### src/rtl/tt_pkg.sv
`default_nettype none
// ============================================================================
// Module   : tt_pkg
// Purpose  : Shared types and constants for the truth-table sweeper.
//            - tt_state_e : sweep controller states
//            - c_SETTLE_W : width of the settle down-counter
//            - rows(n)    : number of truth-table rows for n inputs
// Revision : 1.0  initial release
// ============================================================================
package tt_pkg;

  typedef enum logic [1:0] {
    IDLE   = 2'd0,
    DRIVE  = 2'd1,
    SAMPLE = 2'd2,
    DONE   = 2'd3
  } tt_state_e;

  // Wide enough for SETTLE up to 15.
  localparam int c_SETTLE_W = 4;

  function automatic int rows(input int n);
    return 1 << n;
  endfunction

endpackage
`default_nettype wire

### src/rtl/tt_settle_ctr.sv
`default_nettype none
// ============================================================================
// Module   : tt_settle_ctr
// Purpose  : Loadable down-counter with zero flag; times how long the input
//            vector is held before the function output is sampled.
// Ports    : clk    in   rising-edge clock
//            rst_n  in   asynchronous active-low reset
//            load   in   load 'value' (has priority over dec)
//            dec    in   decrement by one; saturates at zero
//            value  in   load value
//            zero   out  counter is zero
// Revision : 1.0  initial release
// ============================================================================
module tt_settle_ctr
  import tt_pkg::*;
(
  input  logic                  clk,
  input  logic                  rst_n,
  input  logic                  load,
  input  logic                  dec,
  input  logic [c_SETTLE_W-1:0] value,
  output logic                  zero
);

  logic [c_SETTLE_W-1:0] r_cnt;

  always_ff @(posedge clk or negedge rst_n) begin
    if (!rst_n) begin
      r_cnt <= '0;
    end else if (load) begin
      r_cnt <= value;
    end else if (dec && (r_cnt != '0)) begin
      r_cnt <= r_cnt - 1'b1;
    end
  end

  assign zero = (r_cnt == '0);

endmodule
`default_nettype wire

### src/rtl/truth_table_sweeper.sv
`default_nettype none
// ============================================================================
// Module   : truth_table_sweeper
// Purpose  : Synthesizable sequencer that walks an N_IN-input combinational
//            function through every input row, holds each row SETTLE cycles,
//            samples the function output and builds the truth table.
// Params   : N_IN    number of function inputs (1..6)
//            SETTLE  cycles each row is held before sampling (1..15)
// Ports    : clk, rst_n      clock, asynchronous active-low reset
//            start           begin a sweep (taken only in IDLE)
//            abort           stop a sweep; back to IDLE without done
//            f_i             output of the function under test
//            vec_o           input vector driven to the function
//            busy            controller not idle
//            done            one-cycle pulse when the table is complete
//            table_o         captured table; bit i = f(vec == i)
//            ones_o          number of rows where f = 1
// Macro    : EXPECT_CHECK_EN adds expect_i / mismatch_o / err_idx_o and a
//            per-row comparison against a golden table.
// Revision : 1.0  initial release
// ============================================================================
module truth_table_sweeper
  import tt_pkg::*;
#(
  parameter int N_IN   = 4,
  parameter int SETTLE = 1
) (
  input  logic                   clk,
  input  logic                   rst_n,
  input  logic                   start,
  input  logic                   abort,
  input  logic                   f_i,
`ifdef EXPECT_CHECK_EN
  input  logic [(1<<N_IN)-1:0]   expect_i,
  output logic                   mismatch_o,
  output logic [N_IN-1:0]        err_idx_o,
`endif
  output logic [N_IN-1:0]        vec_o,
  output logic                   busy,
  output logic                   done,
  output logic [(1<<N_IN)-1:0]   table_o,
  output logic [N_IN:0]          ones_o
);

  localparam int                    c_ROWS = rows(N_IN);
  localparam logic [c_SETTLE_W-1:0] c_LOAD = c_SETTLE_W'(SETTLE - 1);

  tt_state_e r_state;

  logic w_accept;     // start honoured this cycle
  logic w_sample_en;  // row is captured this cycle
  logic w_last;       // current row is the final one
  logic w_ctr_load;
  logic w_ctr_dec;
  logic w_settled;

  assign w_accept    = (r_state == IDLE) && start && !abort;
  assign w_sample_en = (r_state == SAMPLE) && !abort;
  assign w_last      = (vec_o == N_IN'(c_ROWS - 1));
  assign w_ctr_load  = w_accept || (w_sample_en && !w_last);
  assign w_ctr_dec   = (r_state == DRIVE) && !abort;

  tt_settle_ctr u_settle_ctr (
    .clk   (clk),
    .rst_n (rst_n),
    .load  (w_ctr_load),
    .dec   (w_ctr_dec),
    .value (c_LOAD),
    .zero  (w_settled)
  );

  always_ff @(posedge clk or negedge rst_n) begin
    if (!rst_n) begin
      r_state <= IDLE;
      vec_o   <= '0;
      busy    <= 1'b0;
      done    <= 1'b0;
      table_o <= '0;
      ones_o  <= '0;
    end else begin
      done <= 1'b0;
      unique case (r_state)
        IDLE: begin
          if (w_accept) begin
            r_state <= DRIVE;
            busy    <= 1'b1;
            vec_o   <= '0;
            table_o <= '0;
            ones_o  <= '0;
          end
        end
        DRIVE: begin
          if (abort) begin
            r_state <= IDLE;
            busy    <= 1'b0;
          end else if (w_settled) begin
            r_state <= SAMPLE;
          end
        end
        SAMPLE: begin
          if (abort) begin
            r_state <= IDLE;
            busy    <= 1'b0;
          end else begin
            table_o[vec_o] <= f_i;
            ones_o         <= ones_o + {{N_IN{1'b0}}, f_i};
            // The last row exits to DONE, so vec_o never wraps.
            if (w_last) begin
              r_state <= DONE;
              done    <= 1'b1;
            end else begin
              vec_o   <= vec_o + 1'b1;
              r_state <= DRIVE;
            end
          end
        end
        DONE: begin
          r_state <= IDLE;
          busy    <= 1'b0;
        end
        default: begin
          r_state <= IDLE;
          busy    <= 1'b0;
        end
      endcase
    end
  end

`ifdef EXPECT_CHECK_EN
  logic [(1<<N_IN)-1:0] r_expect;
  logic                 r_err_seen;
  logic                 w_row_mis;

  assign w_row_mis = f_i ^ r_expect[vec_o];

  always_ff @(posedge clk or negedge rst_n) begin
    if (!rst_n) begin
      r_expect   <= '0;
      r_err_seen <= 1'b0;
      mismatch_o <= 1'b0;
      err_idx_o  <= '0;
    end else if (w_accept) begin
      r_expect   <= expect_i;
      r_err_seen <= 1'b0;
      mismatch_o <= 1'b0;
      err_idx_o  <= '0;
    end else if (w_sample_en) begin
      // Rows are visited in ascending order, so the first miss is the lowest.
      if (w_row_mis && !r_err_seen) begin
        r_err_seen <= 1'b1;
        err_idx_o  <= vec_o;
      end
      // Flag is published together with the done pulse.
      if (w_last) begin
        mismatch_o <= r_err_seen | w_row_mis;
      end
    end
  end
`else
  // No golden-table comparator; the sweep core is unchanged.
`endif

endmodule
`default_nettype wire
### config.mk
export PLATFORM = ihp-sg13g2
export DESIGN_NAME = truth_table_sweeper
export DESIGN_NICKNAME = d
export VERILOG_FILES = /design/src/rtl/tt_pkg.sv /design/src/rtl/tt_settle_ctr.sv /design/src/rtl/truth_table_sweeper.sv
export SDC_FILE = /design/constraint.sdc
export NUM_CORES = 1
export LEC_CHECK = 0
export BUFFER_PORTS_ARGS = -buffer_cell sg13g2_buf_1
export CAP_MARGIN = 5
export CORE_MARGIN = 24
export CORE_UTILIZATION = 40
export CTS_BUF_LIST = sg13g2_buf_16
export CTS_CLUSTER_DIAMETER = 60
export CTS_CLUSTER_SIZE = 8
export DETAILED_ROUTE_END_ITERATION = 16
export PLACE_DENSITY = 0.58
export SYNTH_ARGS = -nofsm -noshare
export SYNTH_HDL_FRONTEND = slang
export SYNTH_SLANG_ARGS = --single-unit
export TNS_END_PERCENT = 100
### constraint.sdc
create_clock -name clk -period 1.1 [get_ports clk]
set_input_delay 0.165 -clock clk [delete_from_list [all_inputs] [get_ports clk]]
set_output_delay 0.165 -clock clk [all_outputs]
set_load 0.05 [all_outputs]
* Word level (Yosys, flattened, before mapping) *
Index checks and enable logic that the tools add are counted.

word-level totals
  register bits after elaboration = 33
  bits of input ports = 5
  output and inout bits = 27
  logic and storage cells = 68

cells by class
  mux-type cells = 27
  magnitude comparators = 2
  reductions and logical operators = 20
  eq/ne operators = 9
  $add $sub $neg = 3

operators with widths
  cell                 count
  $mux 16              2
  $pmux 16 s2          1
  $mux 4               5
  $bwmux 16            1
  $mux 2               5
  $mux 5               2
  $pmux 5 s2           1
  $pmux 2 s4           1
  $pmux 4 s2           1
  $logic_and 1x1->1    7
  $mux 1               6
  $ne 2x2->1 const B   3
  $add 5x1->5          1
  $lt 4x5->1 const B   1
  $add 4x1->4 const B  1
  $demux 1 s4          1
  $eq 2x2->1 const B   2
  $eq 4x4->1 const B   1
  $ge 4x1->1 const B   1
  $logic_not 4->1      1
  $reduce_and 2->1     2
  $reduce_and 4->1     1
  $reduce_bool 2->1    2
  $reduce_bool 4->1    1
  other kinds (10)     11

* Depth between registers and ports, before layout *
Gate-level depths: netlist of the first run.

  depth in word-level cells = 7
  gate-level depth with buffers = 7
  mapped depth without buffers = 4

* Cells and area by module *
Synthesis of the first run repeated with hierarchy kept, for this count alone.

second synthesis, totals
  cells, all modules = 179
  area total of the unflattened synthesis = 3062.7 sq um

by module, submodules not included
  module               instances  cells an instance  seq. area each (sq um)  area an instance (sq um)
  truth_table_sweeper  1          155                1420.7                  2659.9
  tt_settle_ctr        1          24                 196.0                   402.8

* Worst setup path before layout of the first run *
No wires, ideal clock.

  kind = register to register
  from = register vec_o[0]
  to = register table_o[1]
  required time = 977 ps
  path buffers = 1
  stages on the path, launching flop included = 6
  period minus slack after synthesis = 1051 ps
  arrival = 928 ps
  slack = 49 ps
  setup time = 123 ps
  cell sequence = dfrbpq_1 -> buf_2 -> nor2b_1 -> a21oi_1 -> o21ai_1 -> o21ai_1

between the ends
  word-level cells in the longest chain between the ends = 7
  elaborated cells on any way between the ends = 8
  classes of those cells = order compare (2); mux (5); reduce/logical (1)

RTL lines
  element                                                         RTL line                    text
  from (decl)                                                     truth_table_sweeper.sv:38   output logic [N_IN-1:0] vec_o,
  from (signal assigned)                                          truth_table_sweeper.sv:112  vec_o <= vec_o + 1'b1;
  $lt 4x5->1 (implied by the code) or $ge 4x1->1 (tied branches)  truth_table_sweeper.sv:105  table_o[vec_o] <= f_i;
  $logic_and 1x1->1 (implied by the code)                         truth_table_sweeper.sv:105
  $mux 1 (implied by the code)                                    truth_table_sweeper.sv:105
  $demux 1 s4 (*)                                                 truth_table_sweeper.sv:105
  $bwmux 16 (*)                                                   truth_table_sweeper.sv:105
  $mux 16 (*)                                                     truth_table_sweeper.sv:101  if (abort) begin
  $pmux 16 s2 (*)                                                 truth_table_sweeper.sv:82   unique case (r_state)
  to (signal, indexed assignment)                                 truth_table_sweeper.sv:105
  to (decl)                                                       truth_table_sweeper.sv:41   output logic [(1<<N_IN)-1:0] table_o,

Every way passes the cells marked *; elsewhere a longest branch is shown, timed or not. The select of a mux whose other input is x is not followed.
A chain may end at the register's enable or synchronous reset.

* Worst setup path after layout of the first run *
  from = register r_state[0]
  to = register ones_o[0]

between the ends
  word-level cells in the longest chain between the ends = 5
  elaborated cells on any way between the ends = 9
  classes of those cells = eq/ne (3); mux (1); reduce/logical (5)

RTL lines
  element                          RTL line                                              text
  from (decl)                      truth_table_sweeper.sv:48                             tt_state_e r_state;
  from (signal assigned)           truth_table_sweeper.sv:74                             r_state <= IDLE;
  from (signal assigned)           truth_table_sweeper.sv:85                             r_state <= DRIVE;
  from (signal assigned)           truth_table_sweeper.sv:94                             r_state <= IDLE;
  $logic_not 2->1                  truth_table_sweeper.sv:57, truth_table_sweeper.sv:82
  $logic_and 1x1->1 (2 in series)  truth_table_sweeper.sv:57                             assign w_accept = (r_state == IDLE) && start && !abort;
  $ne 2x2->1 (no line)             --
  $reduce_and 3->1 (no line)       --
  to (signal assigned)             truth_table_sweeper.sv:106                            ones_o <= ones_o + {{N_IN{1'b0}}, f_i};
  to (decl)                        truth_table_sweeper.sv:42                             output logic [N_IN:0] ones_o

Several ways; a longest one is shown, not always the timed one.

==> metrics, run 1 <==
most frequent cell after synthesis o21ai_1; status finished, final reports clean; initial core utilization 0.424; proportion of layout cells with a drive suffix above 1 0.0964; core area 7260 sq um; Layout Cells excl Fill 249; Setup crit end kind flip-flop; Most common cell on crit path or2_1; port bufs 31; pins over their fanout limit 0; first-pass GRT wire length 10100 um; critical-path cell list or2_1 > or2_1 > buf_1 > o21ai_1 > nand2_1; top cells by count, synth 47 x o21ai_1, 33 x dfrbpq_1, 21 x a21oi_1; cells after synthesis 189; gpl congestion 0.474; Seq/Total Area, Yosys 0.525; Layout area overhead 24.3%; Worst Setup Start Kind flip-flop; cell count after placement 232; via count 1549; Slew Limit Fails 0; Max Root-Sink Buffers 2; syn_area_per_cell 16.3 sq um; dominant cells by area after synthesis dfrbpq_1 53%, o21ai_1 14%, a21oi_1 6.2%; post-DP HPWL 4770 um; Slew headroom 0.900; routed length per instance 25.3 um; CTS sink count 33; Die Y 136 um; Pwr Total 3.92 mW; flops & latches, synth 33; initial antenna violation count 0; tap cells 0; share of the synthesized area in the top cell type 0.525; class of the worst hold path flip-flop to flip-flop; CP max-delay cell dfrbpq_1; Main synth FF type dfrbpq_1; H-Tree Depth 3; vias in the first global route 1604; clk_skew 1.58 ps; Critical path buffers and inverters 1; Peak VDD IR 5.34 mV; CTS tree done; Power Density 1020 nW/um^2; Num CTS Buffers 9; total of max-cap violations 0; Cell Rows 22; Synthesized Nets 194; critical path arrival 1050 ps; Worst Path Max Fanout 7; n_diodes 0; # setup viols final 0; drt via density 6.22; Residual DRC 0; cell family with most CP delay simple AND/OR/NAND/NOR gates; die area 18400 sq um; layout net count 249; slowest stage delay, CP 210 ps; Fin. Hold Viols 0; router iterations before antenna repair 6; Cell Area, Synth 3080 sq um; clock period minus worst slack 1010 ps; synth warn 1; clk root buf buf_16; Crit Path Category flip-flop to flip-flop; leak pwr 237 nW; Max Freq 0.989 GHz; Final ANT Viol Nets 0; remaining global-route overflow 0; 1st-iter DRT viols 117; largest net degree at the start of global routing 9; clk slew on worst S/H paths 20 ps; final WL 6300 um; Die Wd 136 um; Setup Total Neg Slack 0 ps; period utilization 0.919; unrepaired setup endpoints after global routing false; count of cell types in the netlist 27; largest area contributor in the netlist dfrbpq_1; actual slew at the worst max-slew pin 250 ps; clock latency on the worst-skew pair 160 ps; I/O Pins 32; Hold Buf Count CTS 0; GR Util All Layers 0.0504; worst path required time 1140 ps
==> logic make-up after synthesis <==
logic type,share of synthesized area
compound gates,0.220
simple gates,0.187
flops,0.525
buf+inv,0.0636
xor+xnor,0.00471
==> what timing repair did <==
action                     4_1_cts  5_1_grt
setup buffers                    0        1
hold endpoints to repair         0        0
setup endpoints to repair        0       16
resized for setup                0        3
==> metrics by stage <==
stage	hold slack (ps)	area (sq um)	utilization	setup WS (ps)
floorplan	262	3080	-	49.5
global placement	278	3340	0.460	74.4
detailed placement	282	3340	0.460	54.7
CTS	289	3790	0.521	11.5
global route	306	3830	0.527	6.65
finish	288	3830	0.527	89.1
==> where the power goes <==
part	switching, mW	total [mW]	internal [mW]
clock	0.439	1.64	1.20
combinational	0.324	0.467	0.143
sequential	0.0673	1.80	1.74
total	0.831	3.92	3.08
==> path summary, 6_finish.rpt <==
path                                            start                     to  slack (ps)  cells past startpoint
max in group asynchronous                       rst_n  u_settle_ctr.r_cnt[0]         480                      2
worst max register to register             r_state[0]              ones_o[0]          90                      5
min in group asynchronous                       rst_n             table_o[6]         320                      1
worst max-delay path                       r_state[0]              ones_o[0]          90                      5
worst min-delay path            u_settle_ctr.r_cnt[3]  u_settle_ctr.r_cnt[3]         290                      2
worst min register to register  u_settle_ctr.r_cnt[3]  u_settle_ctr.r_cnt[3]         290                      2
==> area by class of cell <==
class / count / area, sq um
fillers: 425 / 3440
flip-flops and latches: 33 / 1620
multi-input cells: 138 / 1280
repair buffers: 55 / 446
clock buffers: 9 / 408
clock inverters: 7 / 38.1
inverters: 7 / 38.1
==> registers in the layout, summed over array words and instances (netlist names) <==
signal and flops:
vec_o 4, busy 1, ones_o 5, done 1, r_state 2, u_settle_ctr.r_cnt 4
table_o 16
==> placed cells by master (no fill, tap or decap), types with 2 or more instances in the layout <==
| cell | n |
|---|---|
| and4_1 | 2 |
| nor4_1 | 2 |
| and2_1 | 4 |
| buf_8 | 2 |
| inv_1 | 14 |
| buf_2 | 4 |
| nand2_1 | 12 |
| o21ai_1 | 47 |
| nand2_2 | 3 |
| nor2_1 | 15 |
| nor2b_1 | 6 |
| dfrbpq_1 | 33 |
| a21oi_1 | 21 |
| buf_1 | 48 |
| a22oi_1 | 3 |
| nand2b_1 | 6 |
| nor3_1 | 2 |
| buf_16 | 9 |
| or2_1 | 5 |
==> routing by layer <==
layer | share of wire | wire [um] | GRT usage | vias up
Metal5 | 0 | 0 | 0 | -
Metal3 | 0.46 | 2870 | 0.0813 | 27
Metal2 | 0.53 | 3320 | 0.125 | 723
Metal1 | - | - | - | 799
Metal4 | 0.018 | 114 | 0.000254 | 0
==> worst reg2reg max path: stages, from the launching register on <==
cell and delay, ps:
dfrbpq_1 210, or2_1 130, or2_1 190, buf_1 160, o21ai_1 130, nand2_1 60
Power figures use the tool's default switching activity.
==> inputs of run 2 (changes only) <==
--- a/config.mk
+++ b/config.mk
@@ -16,5 +16,6 @@
 export PLACE_DENSITY = 0.58
 export SYNTH_ARGS = -nofsm -noshare
 export SYNTH_HDL_FRONTEND = slang
+export SYNTH_HIERARCHICAL = 1
 export SYNTH_SLANG_ARGS = --single-unit
 export TNS_END_PERCENT = 100
==> metrics, run 2 <==
initial core utilization 0.422 (-0.00225); reg-to-reg startpoint r_state[1]; Metal3 usage 0.0666 (-0.0147); Layout area overhead 29.6%; Power Density 990 nW/um^2 (-3.2%); syn_area_per_cell 17.1 sq um (+5.0%); Cell Area, Synth 3060 sq um (-0.53%); gpl congestion 0.472 (-0.53%); Placed Area 3510 sq um (+5.1%); GRT busiest layer Metal2; worst min-delay path startpoint f_i; setup repair bufs after CTS 0 (unchanged); GR Util Metal4 0.00280 (+0.00254); Cell Rows 22 (unchanged); clk_skew 3.36 ps (+1.78 ps); Hold Buf Count CTS 0 (unchanged); period utilization 0.941 (+0.0217); first-pass GRT wire length 9090 um (-9.9%); Simple-Gate Fraction of Synth Area 0.239 (+0.0519); clock period minus worst slack 1030 ps (+23.9 ps); Seq/Total Area, Yosys 0.528 (+0.00279); CTS sink count 33 (unchanged); port bufs 31 (unchanged); top cells by count, synth 33 x dfrbpq_1, 25 x o21ai_1, 16 x and2_1; Worst Path Max Fanout 8 (+1); leak pwr 234 nW (-1.4%); largest net degree at the start of global routing 9 (unchanged); largest family of logic cells by synthesized area simple AND/OR/NAND/NOR gates; class of the worst hold path input port to flip-flop; most frequent cells in the layout 48 x buf_1, 29 x dfrbpq_1, 25 x o21ai_1; cells after synthesis 179 (-5.3%); Peak VDD IR 8.04 mV (+51%); status finished, final reports clean; dominant cells by area after synthesis dfrbpq_1 53%, o21ai_1 7.4%, mux2_1 7.1%; layout filler cell count 398 (-6.4%); post-DP HPWL 4660 um (-2.3%); Gates resized, CTS repair 0 (unchanged); drt via density 5.61 (-9.7%); CP Launch Point r_state[1]; flops & latches, synth 33 (unchanged); Seq. cell area 1620 sq um (+0.45%); Main synth FF type dfrbpq_1; commonest non-fill, non-tap cell in the layout buf_1; count of cell types in the netlist 28 (+3.7%); Metal2 usage in global routing 0.118 (-0.00712); most frequent cell after synthesis dfrbpq_1; Die Y 136 um (-0.17%); Setup Total Neg Slack 0 ps (unchanged); Final ANT Viol Nets 0 (unchanged); Max Freq 0.966 GHz (-2.3%); vias in the first global route 1443 (-10%); clk root buf buf_16; clock latency on the worst-skew pair 160 ps (about the same); Largest Register table_o; tap cells 0 (unchanged); routed length per instance 22.8 um (-10%); biggest regs table_o: 16 flops, ones_o: 5 flops; I/O Pins 32 (unchanged); Max Root-Sink Buffers 2 (unchanged); post-synthesis mux area share 0.0711 (+0.0711); Fin. Hold Viols 0 (unchanged); Crit Path Category flip-flop to flip-flop; CTS tree done; router iterations before antenna repair 4 (-2); synth warn 4 (+3); pins over their fanout limit 0 (unchanged); Worst Setup Start Kind flip-flop; worst path required time 1140 ps (about the same); Slew headroom 0.907 (+0.00668); initial antenna violation count 0 (unchanged); total of max-cap violations 0 (unchanged); Die Wd 136 um (-0.17%); core area 7260 sq um (unchanged); complex-gate fraction of the synthesized area 0.118 (-0.101); Num CTS Buffers 9 (unchanged); Setup crit end kind flip-flop; Slew Limit Fails 0 (unchanged); # setup viols final 0 (unchanged); area of the multi-input gates 1350 sq um (+5.1%); 1st-iter DRT viols 57 (-51%); final WL 5670 um (-10%); Residual DRC 0 (unchanged); clk slew on worst S/H paths 20 ps (about the same); remaining global-route overflow 0 (unchanged); layout net count 249 (unchanged); via count 1398 (-9.7%); largest area contributor in the netlist dfrbpq_1; proportion of layout cells with a drive suffix above 1 0.124 (+0.0281); unrepaired setup endpoints after global routing false; design area 3970 sq um (+3.6%); critical path arrival 1070 ps (+20 ps); max reg flops 16 (unchanged); die area 18400 sq um (-0.35%); H-Tree Depth 3 (unchanged); n_diodes 0 (unchanged); actual slew at the worst max-slew pin 233 ps (-16.8 ps); share of the synthesized area in the top cell type 0.528 (+0.00279); GR Util All Layers 0.0452 (-0.00517); xor-xnor portion of the synthesized cell area 0.00474 (+0.0000250)
-- run 2: kinds of logic (layout without fill, tap and decap cells) --
group,Yosys count,after routing
other,1,4
multiplexers,12,12
flip-flops,33,33
AND/OR/NAND/NOR,80,80
AO/OA/AOI/OAI,39,39
XOR/XNOR,1,1
buffers and inverters,13,80
-- run 2: path summary, 6_finish.rpt --
check	slack [ps]	end	depth (start not counted)
max in group asynchronous	560	table_o[13]	3
min in group asynchronous	330	busy	1
min	260	ones_o[1]	3
max reg2reg	70	table_o[8]	5
max	70	table_o[8]	5
min reg2reg	290	ones_o[4]	1
-- run 2: final cells by class --
class,count,area share
sequential,33,0.409
inverter,8,0.0110
tie,4,0.00732
multi-input combinational,132,0.339
timing repair buffer,56,0.121
clock buffer,9,0.103
clock inverter,7,0.00960
-- run 2: power breakdown --
| part | switching, mW | internal (mW) |
|---|---|---|
| sequential | 0.0874 | 1.78 |
| combinational | 0.259 | 0.168 |
| clock | 0.426 | 1.20 |
-- run 2: stage by stage --
stage	utilization	power, mW	setup WS, ps	hold slack, ps	std cells
2_1_floorplan	-	2.16	55.3	221	182
3_3_place_gp	0.484	2.29	45.3	283	233
3_5_place_dp	0.484	2.31	48.1	287	233
4_1_cts	0.545	3.96	59.2	259	249
5_1_grt	0.546	4.07	9.00	274	249
6_report	0.546	3.93	65.2	260	249
-- run 2: worst max-delay path, cell delays in order, from the launching register on --
cell and delay, ps:
dfrbpq_1 200, or2_1 140, nand2_2 100, buf_2 130, nor3_1 150, mux2_1 190
-- run 2: layer usage --
layer   wire length [um]  vias to the layer above
Metal1                 -                      779
Metal2              3230                      597
Metal3              2320                       22
Metal4               113                        0
Metal5                 0                        -
==> inputs of run 3 (changes only) <==
--- a/config.mk
+++ b/config.mk
@@ -13,6 +13,7 @@
 export CTS_CLUSTER_DIAMETER = 60
 export CTS_CLUSTER_SIZE = 8
 export DETAILED_ROUTE_END_ITERATION = 16
+export GPL_TIMING_DRIVEN = 0
 export PLACE_DENSITY = 0.58
 export SYNTH_ARGS = -nofsm -noshare
 export SYNTH_HDL_FRONTEND = slang
==> metrics, run 3 (synthesis results as in run 2) <==
actual slew at the worst max-slew pin 245 ps (+12.4 ps); Die Wd 136 um (unchanged); critical path arrival 1110 ps (+40 ps); 1st-iter DRT viols 96 (+68%); Worst Path Max Fanout 7 (-1); Slew Limit Fails 0 (unchanged); commonest non-fill, non-tap cell in the layout buf_1; Residual DRC 0 (unchanged); final WL 6800 um (+20%); routed length per instance 24.7 um (+8.6%); proportion of layout cells with a drive suffix above 1 0.211 (+0.0864); class of the worst hold path input port to flip-flop; Fin. Hold Viols 0 (unchanged); leak pwr 212 nW (-9.2%); Hold Buf Count CTS 0 (unchanged); core area 7260 sq um (unchanged); unrepaired setup endpoints after global routing true; Max Root-Sink Buffers 2 (unchanged); tap cells 0 (unchanged); pins over their fanout limit 0 (unchanged); largest net degree at the start of global routing 9 (unchanged); clk slew on worst S/H paths 20 ps (about the same); Layout area overhead 42.3%; die area 18400 sq um (unchanged); total of max-cap violations 0 (unchanged); gpl congestion 0.471 (about the same); Pwr Total 4.11 mW (+4.5%); Crit Path Category flip-flop to flip-flop; most frequent cells in the layout 63 x buf_1, 27 x dfrbpq_1, 25 x o21ai_1; Max Freq 0.925 GHz (-4.2%); Peak VDD IR 6.66 mV (-17%); reg-to-reg startpoint r_state[0]; router iterations before antenna repair 4 (unchanged); Power Density 942 nW/um^2 (-4.9%); vias in the first global route 1588 (+10%); Final ANT Viol Nets 0 (unchanged); remaining global-route overflow 0 (unchanged); H-Tree Depth 3 (unchanged); Num CTS Buffers 9 (unchanged); initial antenna violation count 0 (unchanged); post-DP HPWL 4830 um (+3.8%); max reg flops 16 (unchanged); pre-CTS setup slack -652 ps (-700 ps); status finished, final reports clean; layout filler cell count 392 (-1.5%); DR WL Metal3 2700 um (+16%); Largest Register table_o; Slew headroom 0.902 (-0.00494); Metal4 routed WL 169 um (+50%); # setup viols final 0 (unchanged); via count 1577 (+13%); port bufs 31 (unchanged); n_diodes 0 (unchanged); first-pass GRT wire length 10600 um (+17%); worst min-delay path startpoint abort; Cell Rows 22 (unchanged); I/O Pins 32 (unchanged); Worst Setup Start Kind flip-flop; GR Util All Layers 0.0538 (+0.00862); CP Launch Point r_state[0]; period utilization 0.982 (+0.0416); drt via density 5.73 (+2.1%); clk root buf buf_16; Die Y 136 um (unchanged); clock latency on the worst-skew pair 160 ps (about the same); CTS tree done; Setup crit end kind flip-flop; worst path required time 1130 ps (about the same); layout net count 275 (+10%); clk_skew 2.28 ps (-1.08 ps); initial core utilization 0.422 (unchanged); CTS sink count 33 (unchanged); WL Metal2 3940 um (+22%); final worst slack 19.4 ps (-45.8 ps); biggest regs table_o: 16 flops, ones_o: 5 flops; clock period minus worst slack 1080 ps (+45.8 ps)
run 3: layout make-up:
type                       instances  area, sq um  area share
tie                                4         29.0     0.00666
timing repair buffer              78          709       0.163
multi-input combinational        132         1420       0.326
buffer                             4         78.0      0.0179
clock buffer                       9          408      0.0937
clock inverter                     7         38.1     0.00874
inverter                           8         45.4      0.0104
sequential                        33         1630       0.373
run 3: worst max-delay path, stage by stage (launching register included):
cell and delay, ps:
dfrbpq_2 190, nor2_2 70, buf_8 90, nand2_2 60, buf_8 90, buf_16 70, buf_16 70, nor2_2 70
buf_8 90, nor2b_2 30, o21ai_1 50, nand3_1 80
run 3: what timing repair did:
action | in CTS | in global routing
endpoints found under the setup margin | 30 | 22
resized for setup | 30 | 18
setup buffers | 29 | 9
pin swaps | 9 | 10
run 3: layer usage:
layer,part of all wire,global-route usage
Metal5,0,0
Metal4,0.025,0
Metal3,0.40,0.0730
Metal2,0.58,0.152
run 3: worst paths after layout:
path / endpoint / slack, ps / depth (start not counted)
hold reg to reg: ones_o[4] / 290 / 1
min in group asynchronous: table_o[9] / 420 / 2
setup reg to reg: u_settle_ctr/r_cnt[2] / 20 / 11
max in group asynchronous: table_o[1] / 380 / 3
setup / recovery: u_settle_ctr/r_cnt[2] / 20 / 11
hold / removal: r_state[1] / 230 / 2
run 3: power breakdown:
part / internal (mW) / total [mW] / switching [mW]
clock network: 1.21 / 1.66 / 0.456
registers: 1.79 / 1.87 / 0.0828
logic: 0.254 / 0.575 / 0.320
run 3: through the flow:
stage	hold slack (ps)	instance area (sq um)	utilization	cells	TNS (ps)
after floorplan	221	3100	-	182	0
after global placement	283	3330	0.458	213	-4990
after detailed placement	287	3440	0.473	228	-9440
after CTS	218	4270	0.587	272	-12.3
after global routing	249	4360	0.600	275	-178
final	234	4360	0.600	275	0
